<file path="src/rtl/pattern_serializer.sv">
// pattern_serializer: takes a WIDTH-bit word plus a repeat count over valid/ready,
// shifts it out MSB first, and inserts GAP_BITS zero bits between frames.
module pattern_serializer #(
    parameter int WIDTH    = 4,
    parameter int GAP_BITS = 1,
    parameter int CNT_W    = 8
) (
    input  logic             clk,
    input  logic             rst,
    input  logic             in_valid,
    output logic             in_ready,
    input  logic [WIDTH-1:0] in_word,
    input  logic [CNT_W-1:0] in_reps,
    output logic             data_out,
    output logic             data_valid,
    output logic             busy,
    output logic             done
);
    // One counter indexes pattern bits in SHIFT and gap bits in GAP;
    // 6 bits covers WIDTH up to 32 and GAP_BITS up to 15.
    localparam int BCW = 6;

    typedef enum logic [1:0] {IDLE, SHIFT, GAP} state_t;

    state_t           state_q, state_d;
    logic [WIDTH-1:0] shreg_q, shreg_d;
    logic [WIDTH-1:0] word_q, word_d;
    logic [CNT_W-1:0] reps_q, reps_d;
    logic [BCW-1:0]   cnt_q, cnt_d;
    logic             data_out_q, data_out_d;
    logic             data_valid_q, data_valid_d;
    logic             busy_q, busy_d;
    logic             done_q, done_d;

    assign in_ready   = (state_q == IDLE) && !rst;
    assign data_out   = data_out_q;
    assign data_valid = data_valid_q;
    assign busy       = busy_q;
    assign done       = done_q;

    // Next-state and registered-output logic. The output flops always hold the
    // bit currently on the line, so the decision for the next bit is made here.
    always_comb begin
        state_d      = state_q;
        shreg_d      = shreg_q;
        word_d       = word_q;
        reps_d       = reps_q;
        cnt_d        = cnt_q;
        data_out_d   = 1'b0;
        data_valid_d = 1'b0;
        busy_d       = 1'b0;
        done_d       = 1'b0;
        case (state_q)
            IDLE: begin
                if (in_valid) begin
                    state_d      = SHIFT;
                    word_d       = in_word;
                    shreg_d      = in_word;
                    reps_d       = in_reps;
                    cnt_d        = '0;
                    data_out_d   = in_word[WIDTH-1];
                    data_valid_d = 1'b1;
                    busy_d       = 1'b1;
                end
            end
            SHIFT: begin
                if (cnt_q != BCW'(WIDTH - 1)) begin
                    // Current bit sits at shreg_q[WIDTH-1]; the next one is below it.
                    shreg_d      = shreg_q << 1;
                    cnt_d        = cnt_q + 1'b1;
                    data_out_d   = shreg_q[WIDTH-2];
                    data_valid_d = 1'b1;
                    busy_d       = 1'b1;
                end else if (reps_q == '0) begin
                    state_d = IDLE;
                    shreg_d = '0;
                    cnt_d   = '0;
                    done_d  = 1'b1;
                end else if (GAP_BITS > 0) begin
                    state_d      = GAP;
                    reps_d       = reps_q - 1'b1;
                    cnt_d        = '0;
                    data_valid_d = 1'b1;
                    busy_d       = 1'b1;
                end else begin
                    shreg_d      = word_q;
                    reps_d       = reps_q - 1'b1;
                    cnt_d        = '0;
                    data_out_d   = word_q[WIDTH-1];
                    data_valid_d = 1'b1;
                    busy_d       = 1'b1;
                end
            end
            GAP: begin
                data_valid_d = 1'b1;
                busy_d       = 1'b1;
                if (cnt_q == BCW'(GAP_BITS - 1)) begin
                    state_d    = SHIFT;
                    shreg_d    = word_q;
                    cnt_d      = '0;
                    data_out_d = word_q[WIDTH-1];
                end else begin
                    cnt_d = cnt_q + 1'b1;
                end
            end
            default: state_d = IDLE;
        endcase
    end

    // State and output registers with synchronous reset that overrides everything.
    always_ff @(posedge clk) begin
        if (rst) begin
            state_q      <= IDLE;
            shreg_q      <= '0;
            word_q       <= '0;
            reps_q       <= '0;
            cnt_q        <= '0;
            data_out_q   <= 1'b0;
            data_valid_q <= 1'b0;
            busy_q       <= 1'b0;
            done_q       <= 1'b0;
        end else begin
            state_q      <= state_d;
            shreg_q      <= shreg_d;
            word_q       <= word_d;
            reps_q       <= reps_d;
            cnt_q        <= cnt_d;
            data_out_q   <= data_out_d;
            data_valid_q <= data_valid_d;
            busy_q       <= busy_d;
            done_q       <= done_d;
        end
    end
endmodule
</file>
<file path="config.mk">
export PLATFORM = asap7
export DESIGN_NAME = pattern_serializer
export DESIGN_NICKNAME = d
export VERILOG_FILES = /design/src/rtl/pattern_serializer.sv
export SDC_FILE = /design/constraint.sdc
export NUM_CORES = 1
export LEC_CHECK = 0
export BUFFER_PORTS_ARGS = -buffer_cell BUFx2_ASAP7_75t_R
export CORE_ASPECT_RATIO = 1.5
export CORE_MARGIN = 1.2
export CORE_UTILIZATION = 63
export CORNER = TC
export DETAILED_ROUTE_END_ITERATION = 8
export PLACE_DENSITY_LB_ADDON = 0.2
export SKIP_LAST_GASP = 1
export SYNTH_ARGS = -nofsm -noshare
export SYNTH_HDL_FRONTEND = slang
export SYNTH_SLANG_ARGS = --single-unit
</file>
<file path="constraint.sdc">
# times in ps, capacitances in fF
create_clock -name clk -period 577 [get_ports clk]
set_clock_uncertainty 15 [all_clocks]
set_input_delay 115.4 -clock clk [delete_from_list [all_inputs] [get_ports clk]]
set_output_delay 115.4 -clock clk [all_outputs]
set_load 0.5 [all_outputs]
</file>
==> flow_summary_export.csv, run 1 <==
group,metric,value,unit
cells_and_area,multi_input_area,13.6,um2
route,viasPerCell,7.05,
critical_path,crit_cells,5,
place,hpwl,310,um
synthesis,avgSynthCellArea,0.128,um2
route,num_vias,1714,
critical_path,reg2reg_setup_slack,174,ps
synthesis,yosys.cell_types.count,33,
cells_and_area,diodes,0,
job,cap_violations,0,
route,routed_wl,414,um
cts,cts_buffers,3,
route,drtPass1Iterations,2,
die,die_area,71.9,um2
critical_path,critPathLaunchType,"flip-flop",
cts,tritoncts,"built",
die,rows,26,
cells_and_area,layout_commonest_cell,"DFFHQNx1",
sta,slew_headroom,46.4,%
sta,worstMarginPinSlew,172,ps
outcome,status,"complete, no violations",
sta,slew_viol_final,0,
die,die_h,9.80,um
sta,fin_setup_tns,0,ps
power_and_ir_drop,p_leak,19.8,nW
die,fp.dieW,7.34,um
worst_hold_path,hp-start,"reps_q[5]",
sta,rsz0062_at_grt,"no",
route,drt_first_iter_violations,58,
critical_path,r2r_end,"reps_q[0]",
cts,cts_num_sinks,26,
synthesis,synthFlopType,"DFFHQNx1",
critical_path,crit_chain,"INVx1 -> NAND2x1 -> OA22x2 -> OAI21x1 -> AOI221x1",
critical_path,path_buf_inv,1,
grt,grt_max_degree,22,
power_and_ir_drop,ir_drop,2170,uV
cells_and_area,seq_area,7.58,um2
sta,period_needed,403,ps
sta,finalHoldViolCount,0,
critical_path,arrival,424,ps
synthesis,postSynthCellCount,180,
route,ant_nets,0,
grt,overflow,0,
place,port_buffers,19,
die,start_util,67.5,%
cts,htree_levels,1,
sta,post-route-period-util,69.8,%
grt,grt_usage,7.11,%
worst_hold_path,hp-class,"flip-flop to flip-flop",
critical_path,cp_slowest_stage_delay,99,ps
critical_path,path_delay_family,"compound AO/OA/AOI/OAI gates",
die,core_area,34.1,um2
power_and_ir_drop,p_per_area,4590,nW/um2
critical_path,critPathMaxFanout,14,
route,wl_per_cell,1.70,um
cells_and_area,area_growth,9.44,%
critical_path,reg2regPathDepth,5,
cts,ctsResizeCount,0,
cells_and_area,drive_above_1_share,31.9,%
synthesis,yosysSeqAreaShare,32.9,%
cts,hold_buffers,0,
grt,grt_pass1_vias,1578,
cells_and_area,fill_cells,179,
sta,setup_viol,0,
cts,cts.clk_slew.worst_paths,44,ps
synthesis,syn_nets,195,
critical_path,r2r-start,"state_q[0]",
cells_and_area,nets,207,
cts,clk_latency,51,ps
cells_and_area,final_cell_mix,"26 x DFFHQNx1, 22 x BUFx2, 17 x INVx1",
cts,clock-root-buffer,"BUFx2",
worst_hold_path,holdPathEnd,"reps_q[5]",
critical_path,crit_path_top_delay_cell,"DFFHQNx1",
critical_path,end_kind,"flip-flop",
cts,clockBufferDepth,2,
critical_path,cp.required,598,ps
synthesis,ys_ff_latch,26,
synthesis,ys.warnings.count,1,
critical_path,path_class,"flip-flop to flip-flop",
worst_hold_path,min_path_cells,1,
grt,grt_pass1_wl,672,um
die,ios,20,
synthesis,async_flop_share,0,%
synthesis,syn-cell-area,23.0,um2
cts,cts_setup_buffers,0,
sta,fmax,2480,MHz
cells_and_area,fin_util,73.8,%
route,drc_errors,0,
place,gp_congestion,0.475,
final cells by class:
| class | instances | share of cell area [%] |
|---|---|---|
| Multi-Input combinational cell | 125 | 54.1 |
| Clock buffer | 4 | 1.33 |
| Sequential cell | 26 | 30.1 |
| Inverter | 17 | 2.95 |
| Timing Repair Buffer | 19 | 5.50 |
| Tap cell | 52 | 6.02 |
per-layer routing:
metal | wire, um | GRT usage (%) | vias up
M2 | 139 | 14.4 | 921
M7 | 0 | 0 | -
M5 | 10 | 2.05 | 0
M3 | 221 | 15.5 | 111
M1 | - | - | 672
M6 | 0 | 0 | 0
M4 | 41 | 2.11 | 10
per-stage QoR:
step	worst slack [ps]	cell area (um2)	hold slack (ps)	instances	power, mW
2_1_floorplan	281	23.0	42.3	180	0.0897
3_3_place_gp	189	24.9	44.8	239	0.0927
3_5_place_dp	180	24.9	45.6	239	0.0931
4_1_cts	180	25.2	44.0	243	0.116
5_1_grt	162	25.2	46.4	243	0.119
6_report	174	25.2	44.1	243	0.116
how the worst max path moves through the flow:
stage / end / from
after floorplan: in_ready / rst
after global placement: reps_q[6] / state_q[0]
final: reps_q[0] / state_q[0]
after detailed placement: reps_q[6] / state_q[0]
after CTS: reps_q[0] / state_q[0]
after global routing: reps_q[0] / state_q[0]
registers in the layout, summed over array words and instances (netlist names):
register / flops
reps_q: 8
shreg_q: 3
word_q: 4
busy: 1
done: 1
data_out: 1
state_q: 2
cnt_q: 6
cell usage after synthesis (all sizes together) (3+ instances only):
library cell / count / area share [%]
DFFHQN: 26 / 33
AND2: 10 / 3.8
AND3: 11 / 4.2
AOI211: 4 / 3.0
OA211: 8 / 4.1
INV: 17 / 3.2
OR3: 8 / 3.0
BUF: 12 / 4.6
AO21: 9 / 3.4
NAND2: 10 / 4.1
AND5: 3 / 1.5
OA21: 8 / 3.5
XNOR2: 4 / 2.8
OAI21: 9 / 4.6
AND4: 5 / 2.4
NOR2: 10 / 3.8
AOI21: 5 / 2.5
AO32: 7 / 3.5
kinds of logic after synthesis:
kind of cell | synth area share, %
xor gates and xnor gates | 2.79
AOI/OAI and AO/OA | 29.7
and+or+nand+nor | 26.7
buffers and inverters | 7.85
DFF | 32.9
report_power, final:
group / switching [mW] / total, mW / internal (mW) / leakage, nW
registers: 0.00394 / 0.0616 / 0.0577 / 5.82
clock network: 0.0161 / 0.0246 / 0.00856 / 0.341
logic: 0.0156 / 0.0294 / 0.0138 / 13.7
No activity file was read; power rests on OpenSTA's default activity.
==> run 2: changes to the inputs <==
- CORE_UTILIZATION: 63 -> 53
- clock period: 577 -> 360 ps (I/O delays scaled with it)
==> run 2 against run 1 <==
Utilization shrank 12 points. Cell count grew 4.5%. Total power grew 62%. Design area grew 2.4%. Sequential share of layout area shrank 0.71 points. Count of clock-buffer cells in the layout is the same. Fmax grew 33%. Global-route usage shrank 0.29 points. Register-to-register slack lost 120 ps. Combinational power grew 69%. Flip-flop and latch count is the same. Die area grew 13%. Critical path type unchanged. Critical endpoint is now reps_q[6]. Largest cell class unchanged. Highest routed layer unchanged.
==> flow_summary_export.csv, run 2 (synthesis gave the netlist of run 1 again) <==
group,metric,value,unit
sta,setup_viol,0,
worst_hold_path,hp-class,"input pin to flip-flop",
route,viasPerCell,6.70,
critical_path,crit_chain,"BUFx3 -> NAND2x1 -> OA22x2 -> OAI21x1 -> AO32x1",
cells_and_area,diodes,0,
route,routed_wl,439,um
power_and_ir_drop,p_leak,20.5,nW
cells_and_area,largest-register,"reps_q",
outcome,status,"complete, no violations",
cts,clk_latency,52,ps
cts,cts.clk_slew.worst_paths,47,ps
die,start_util,55.6,%
power_and_ir_drop,ir_drop,2890,uV
die,die_h,10.5,um
cts,cts_num_sinks,26,
sta,finalHoldViolCount,0,
place,hpwl,347,um
cts,clock-root-buffer,"BUFx2",
cts,cts_buffers,3,
route,wl_per_cell,1.73,um
worst_hold_path,min_path_cells,2,
worst_hold_path,hp-start,"in_word[1]",
cts,htree_levels,1,
die,fp.dieW,7.78,um
route,num_vias,1703,
critical_path,cp.required,397,ps
die,core_area,41.4,um2
place,gp_congestion,0.490,
place,dp_cells,250,
route,drtPass1Iterations,2,
critical_path,end_kind,"flip-flop",
cts,clockBufferDepth,2,
cells_and_area,area_growth,12.1,%
grt,grt_pass1_vias,1598,
cells_and_area,multi_input_area,13.6,um2
sta,worstMarginPinSlew,83.6,ps
cells_and_area,top_regs,"reps_q: 8 flops, cnt_q: 6 flops, word_q: 4 flops",
grt,grt_max_degree,20,
critical_path,r2r-start,"state_q[1]",
route,wirelength_m2,139,um
die,ios,20,
critical_path,cp_slowest_stage_delay,75,ps
cells_and_area,fill_cells,227,
critical_path,reg2reg_setup_slack,56,ps
critical_path,path_class,"flip-flop to flip-flop",
route,ant_nets,0,
critical_path,arrival,341,ps
sta,period_needed,304,ps
sta,fmax,3290,MHz
sta,post-route-period-util,84.4,%
grt,grt_pass1_wl,723,um
critical_path,worstSetupStartpoint,"state_q[1]",
sta,slew_viol_final,0,
route,wl_m4,36,um
die,die_area,81.5,um2
cts,ctsResizeCount,0,
grt,overflow,0,
power_and_ir_drop,p_per_area,7240,nW/um2
cells_and_area,nets,212,
place,port_buffers,19,
cts,hold_buffers,0,
cells_and_area,seq_area,7.58,um2
grt,grt_usage,6.82,%
job,cap_violations,0,
critical_path,reg2regPathDepth,5,
route,drt_first_iter_violations,20,
cells_and_area,drive_above_1_share,33.7,%
cells_and_area,largest_reg_flops,8,
route,drc_errors,0,
route,wl_m3,252,um
route,routed.top_layer,"M5",
critical_path,crit_path_top_delay_cell,"DFFHQNx1",
cells_and_area,finalNonFillerCells,254,
sta,fin_setup_tns,0,ps
sta,rsz0062_at_grt,"no",
critical_path,critPathLaunchType,"flip-flop",
cts,tritoncts,"built",
critical_path,critPathMaxFanout,19,
cts,cts_setup_buffers,0,
cells_and_area,final_cell_mix,"26 x DFFHQNx1, 22 x BUFx2, 17 x INVx1",
die,rows,29,
sta,slew_headroom,73.9,%
cells_and_area,layout_commonest_cell,"DFFHQNx1",
[run 2: cell count changes in the layout (fill, tap and decap cells not counted), sizes merged]
cell,change
BUF,+5
[run 2: cell type report]
type	count	share of cell area, %
well taps	58	6.55
inverters	17	2.88
flip-flops and latches	26	29.4
multi-input cells	125	52.8
clock buffers	4	1.30
repair buffers	24	7.06
[run 2: worst max-delay path, delay by kind of cell, from the launching register on]
family	cells	cell delay [ps]
simple gates	1	46
buf+inv	1	44
flops	1	75
compound gates	3	119
[run 2: worst paths after layout]
check,end
max,reps_q[6]
min,word_q[1]
max reg2reg,reps_q[6]
min reg2reg,reps_q[5]
[run 2: per-layer routing]
metal  up-vias  GRT usage (%)
M3          98           16.2
M6           0              0
M1         682              -
M5           0           1.86
M7           -              0
M4          11           1.91
M2         912           12.6
[run 2: where the power goes]
| group | switching [mW] | leakage, nW | internal, mW |
|---|---|---|---|
| clock | 0.0255 | 0.341 | 0.0137 |
| combinational | 0.0264 | 14.3 | 0.0233 |
| sequential | 0.00553 | 5.82 | 0.0924 |
[run 2: metrics by stage]
step	cell area [um2]	hold WS (ps)	worst slack, ps	util (%)	total power [mW]
2_1_floorplan	23.0	42.3	77.8	-	0.144
3_3_place_gp	25.5	45.3	68.9	61.5	0.151
3_5_place_dp	25.5	45.6	62.9	61.5	0.151
4_1_cts	25.8	31.9	56.9	62.3	0.188
5_1_grt	25.8	28.2	51.2	62.3	0.192
6_report	25.8	29.8	56.2	62.3	0.187
==> run 3: changes to the inputs <==
- clock period: 360 -> 252 ps (I/O delays scaled with it)
==> run 3 against run 2 <==
The run now ends with negative setup slack unresolved. Worst hold slack worse by 24 ps. Register-to-register slack worse by 68 ps. Utilization is 12 points higher. Largest power group unchanged. Highest routed layer unchanged.
==> flow_summary_export.csv, run 3 (synthesis gave the netlist of run 1 again) <==
group,metric,value,unit
route,drt_first_iter_violations,52,
cells_and_area,largest-register,"reps_q",
critical_path,r2r-start,"state_q[1]",
place,hpwl,378,um
critical_path,end_kind,"primary output",
cells_and_area,layout_commonest_cell,"BUFx3",
critical_path,path_delay_family,"flip-flops",
cts,cts.clk_slew.worst_paths,46,ps
critical_path,crit_cells,5,
cts,clockBufferDepth,2,
sta,post-route-period-util,106,%
critical_path,cp_slowest_stage_delay,66,ps
critical_path,path_class,"flip-flop to primary output",
cts,clk_latency,52,ps
grt,overflow,0,
outcome,status,"complete, but fails checks",
cells_and_area,drive_above_1_share,48.1,%
cts,clock-root-buffer,"BUFx2",
critical_path,path_buf_inv,3,
sta,worstMarginPinSlew,83.3,ps
sta,period_needed,266,ps
die,die_h,10.5,um
power_and_ir_drop,p_leak,29.3,nW
cts,hold_buffers,0,
place,dp_cells,282,
grt,grt_max_degree,15,
critical_path,crit_path_top_delay_cell,"DFFHQNx1",
outcome,violations,"negative setup slack",
cells_and_area,largest_reg_flops,8,
cts,htree_levels,1,
critical_path,critPathMaxFanout,3,
sta,setup_viol,10,
die,core_area,41.4,um2
place,gp_congestion,0.502,
sta,slew_headroom,74.0,%
route,routed_wl,509,um
critical_path,r2r_end,"shreg_q[1]",
route,drtPass1Iterations,2,
sta,rsz0062_at_grt,"yes",
cells_and_area,fill_cells,213,
die,die_area,81.5,um2
route,viasPerCell,6.47,
grt,grt_pass1_wl,860,um
place,port_buffers,19,
cells_and_area,final_cell_mix,"44 x BUFx3, 26 x DFFHQNx1, 21 x BUFx2",
cts,cts_num_sinks,26,
critical_path,crit_end,"in_ready",
cells_and_area,finalNonFillerCells,301,
critical_path,crit_chain,"BUFx6f -> NAND2x2 -> BUFx6f -> NOR2x1 -> BUFx3",
critical_path,arrival,201,ps
cells_and_area,nets,259,
route,ant_nets,0,
die,start_util,55.6,%
cells_and_area,diodes,0,
critical_path,reg2regPathDepth,7,
die,ios,20,
cells_and_area,fin_util,74.1,%
power_and_ir_drop,ir_drop,4540,uV
sta,fmax,3760,MHz
cells_and_area,area_growth,33.4,%
sta,finalHoldViolCount,0,
worst_hold_path,hp-class,"input pin to flip-flop",
critical_path,cp.required,187,ps
cts,tritoncts,"built",
cells_and_area,top_regs,"reps_q: 8 flops, cnt_q: 6 flops, word_q: 4 flops",
sta,fin_ws,-14.0,ps
sta,slew_viol_final,0,
critical_path,crit_top_cell,"BUFx6f",
route,drc_errors,0,
die,rows,29,
grt,grt_pass1_vias,1918,
critical_path,worstSetupStartpoint,"state_q[0]",
critical_path,reg2reg_setup_slack,-12,ps
route,wl_per_cell,1.69,um
die,fp.dieW,7.78,um
critical_path,critPathLaunchType,"flip-flop",
power_and_ir_drop,p_per_area,9630,nW/um2
sta,timing.hold.ws,6.07,ps
grt,grt_usage,8.10,%
route,num_vias,1946,
cts,cts_buffers,3,
job,cap_violations,0,
## run 3: layer usage
layer	global-route usage [%]	routed length, um	up-vias
M1	-	-	779
M2	15.7	166	1045
M3	18.7	285	110
M4	1.91	42	12
M5	2.32	14	0
M6	0	0	0
M7	0	0	-
## run 3: cell type report
cell class / instances / area [um2] / share of cell area (%)
multi-input cells: 126 / 14.0 / 45.7
flip-flops and latches: 26 / 7.58 / 24.7
repair buffers: 70 / 6.30 / 20.5
well taps: 58 / 1.69 / 5.51
inverters: 17 / 0.787 / 2.56
clock buffers: 4 / 0.335 / 1.09
## run 3: worst min-delay path: cells and delay by family
| kind | cells | cell delay [ps] |
|---|---|---|
| compound gates | 2 | 25 |
| buf+inv | 1 | 18 |
## run 3: how the worst min path moves through the flow
stage               start         to  slack (ps)  depth (start not counted)
3_5_place_dp    reps_q[7]       done          50                          1
3_3_place_gp    reps_q[7]       done          51                          1
6_report       in_reps[0]  reps_q[0]           6                          3
2_1_floorplan   reps_q[5]  reps_q[5]          42                          1
4_1_cts        in_reps[0]  reps_q[0]           6                          3
5_1_grt        in_word[0]  word_q[0]           6                          2
## run 3: report_power, final
| group | internal (mW) | leakage [nW] | switching, mW |
|---|---|---|---|
| Combinational | 0.0545 | 23.2 | 0.0470 |
| Sequential | 0.132 | 5.82 | 0.00524 |
| Clock | 0.0196 | 0.341 | 0.0373 |
## run 3: repair_timing
item	CTS	global route
cloned	1	0
endpoints found under the setup margin	13	18
hold endpoints to repair	0	0
pin swaps	9	16
setup buffers	7	7
gates resized for setup	6	7
## run 3: per-stage QoR
step                total power, mW  setup WS, ps  area [um2]  setup TNS [ps]
finish                        0.296         -14.0        30.7           -63.6
global route                  0.304         -21.1        30.7            -137
CTS                           0.290         -14.7        29.7           -65.3
detailed placement            0.234         -14.9        28.4           -85.3
global placement              0.233         -10.8        28.4           -52.9
floorplan                     0.206         -30.1        23.1            -213
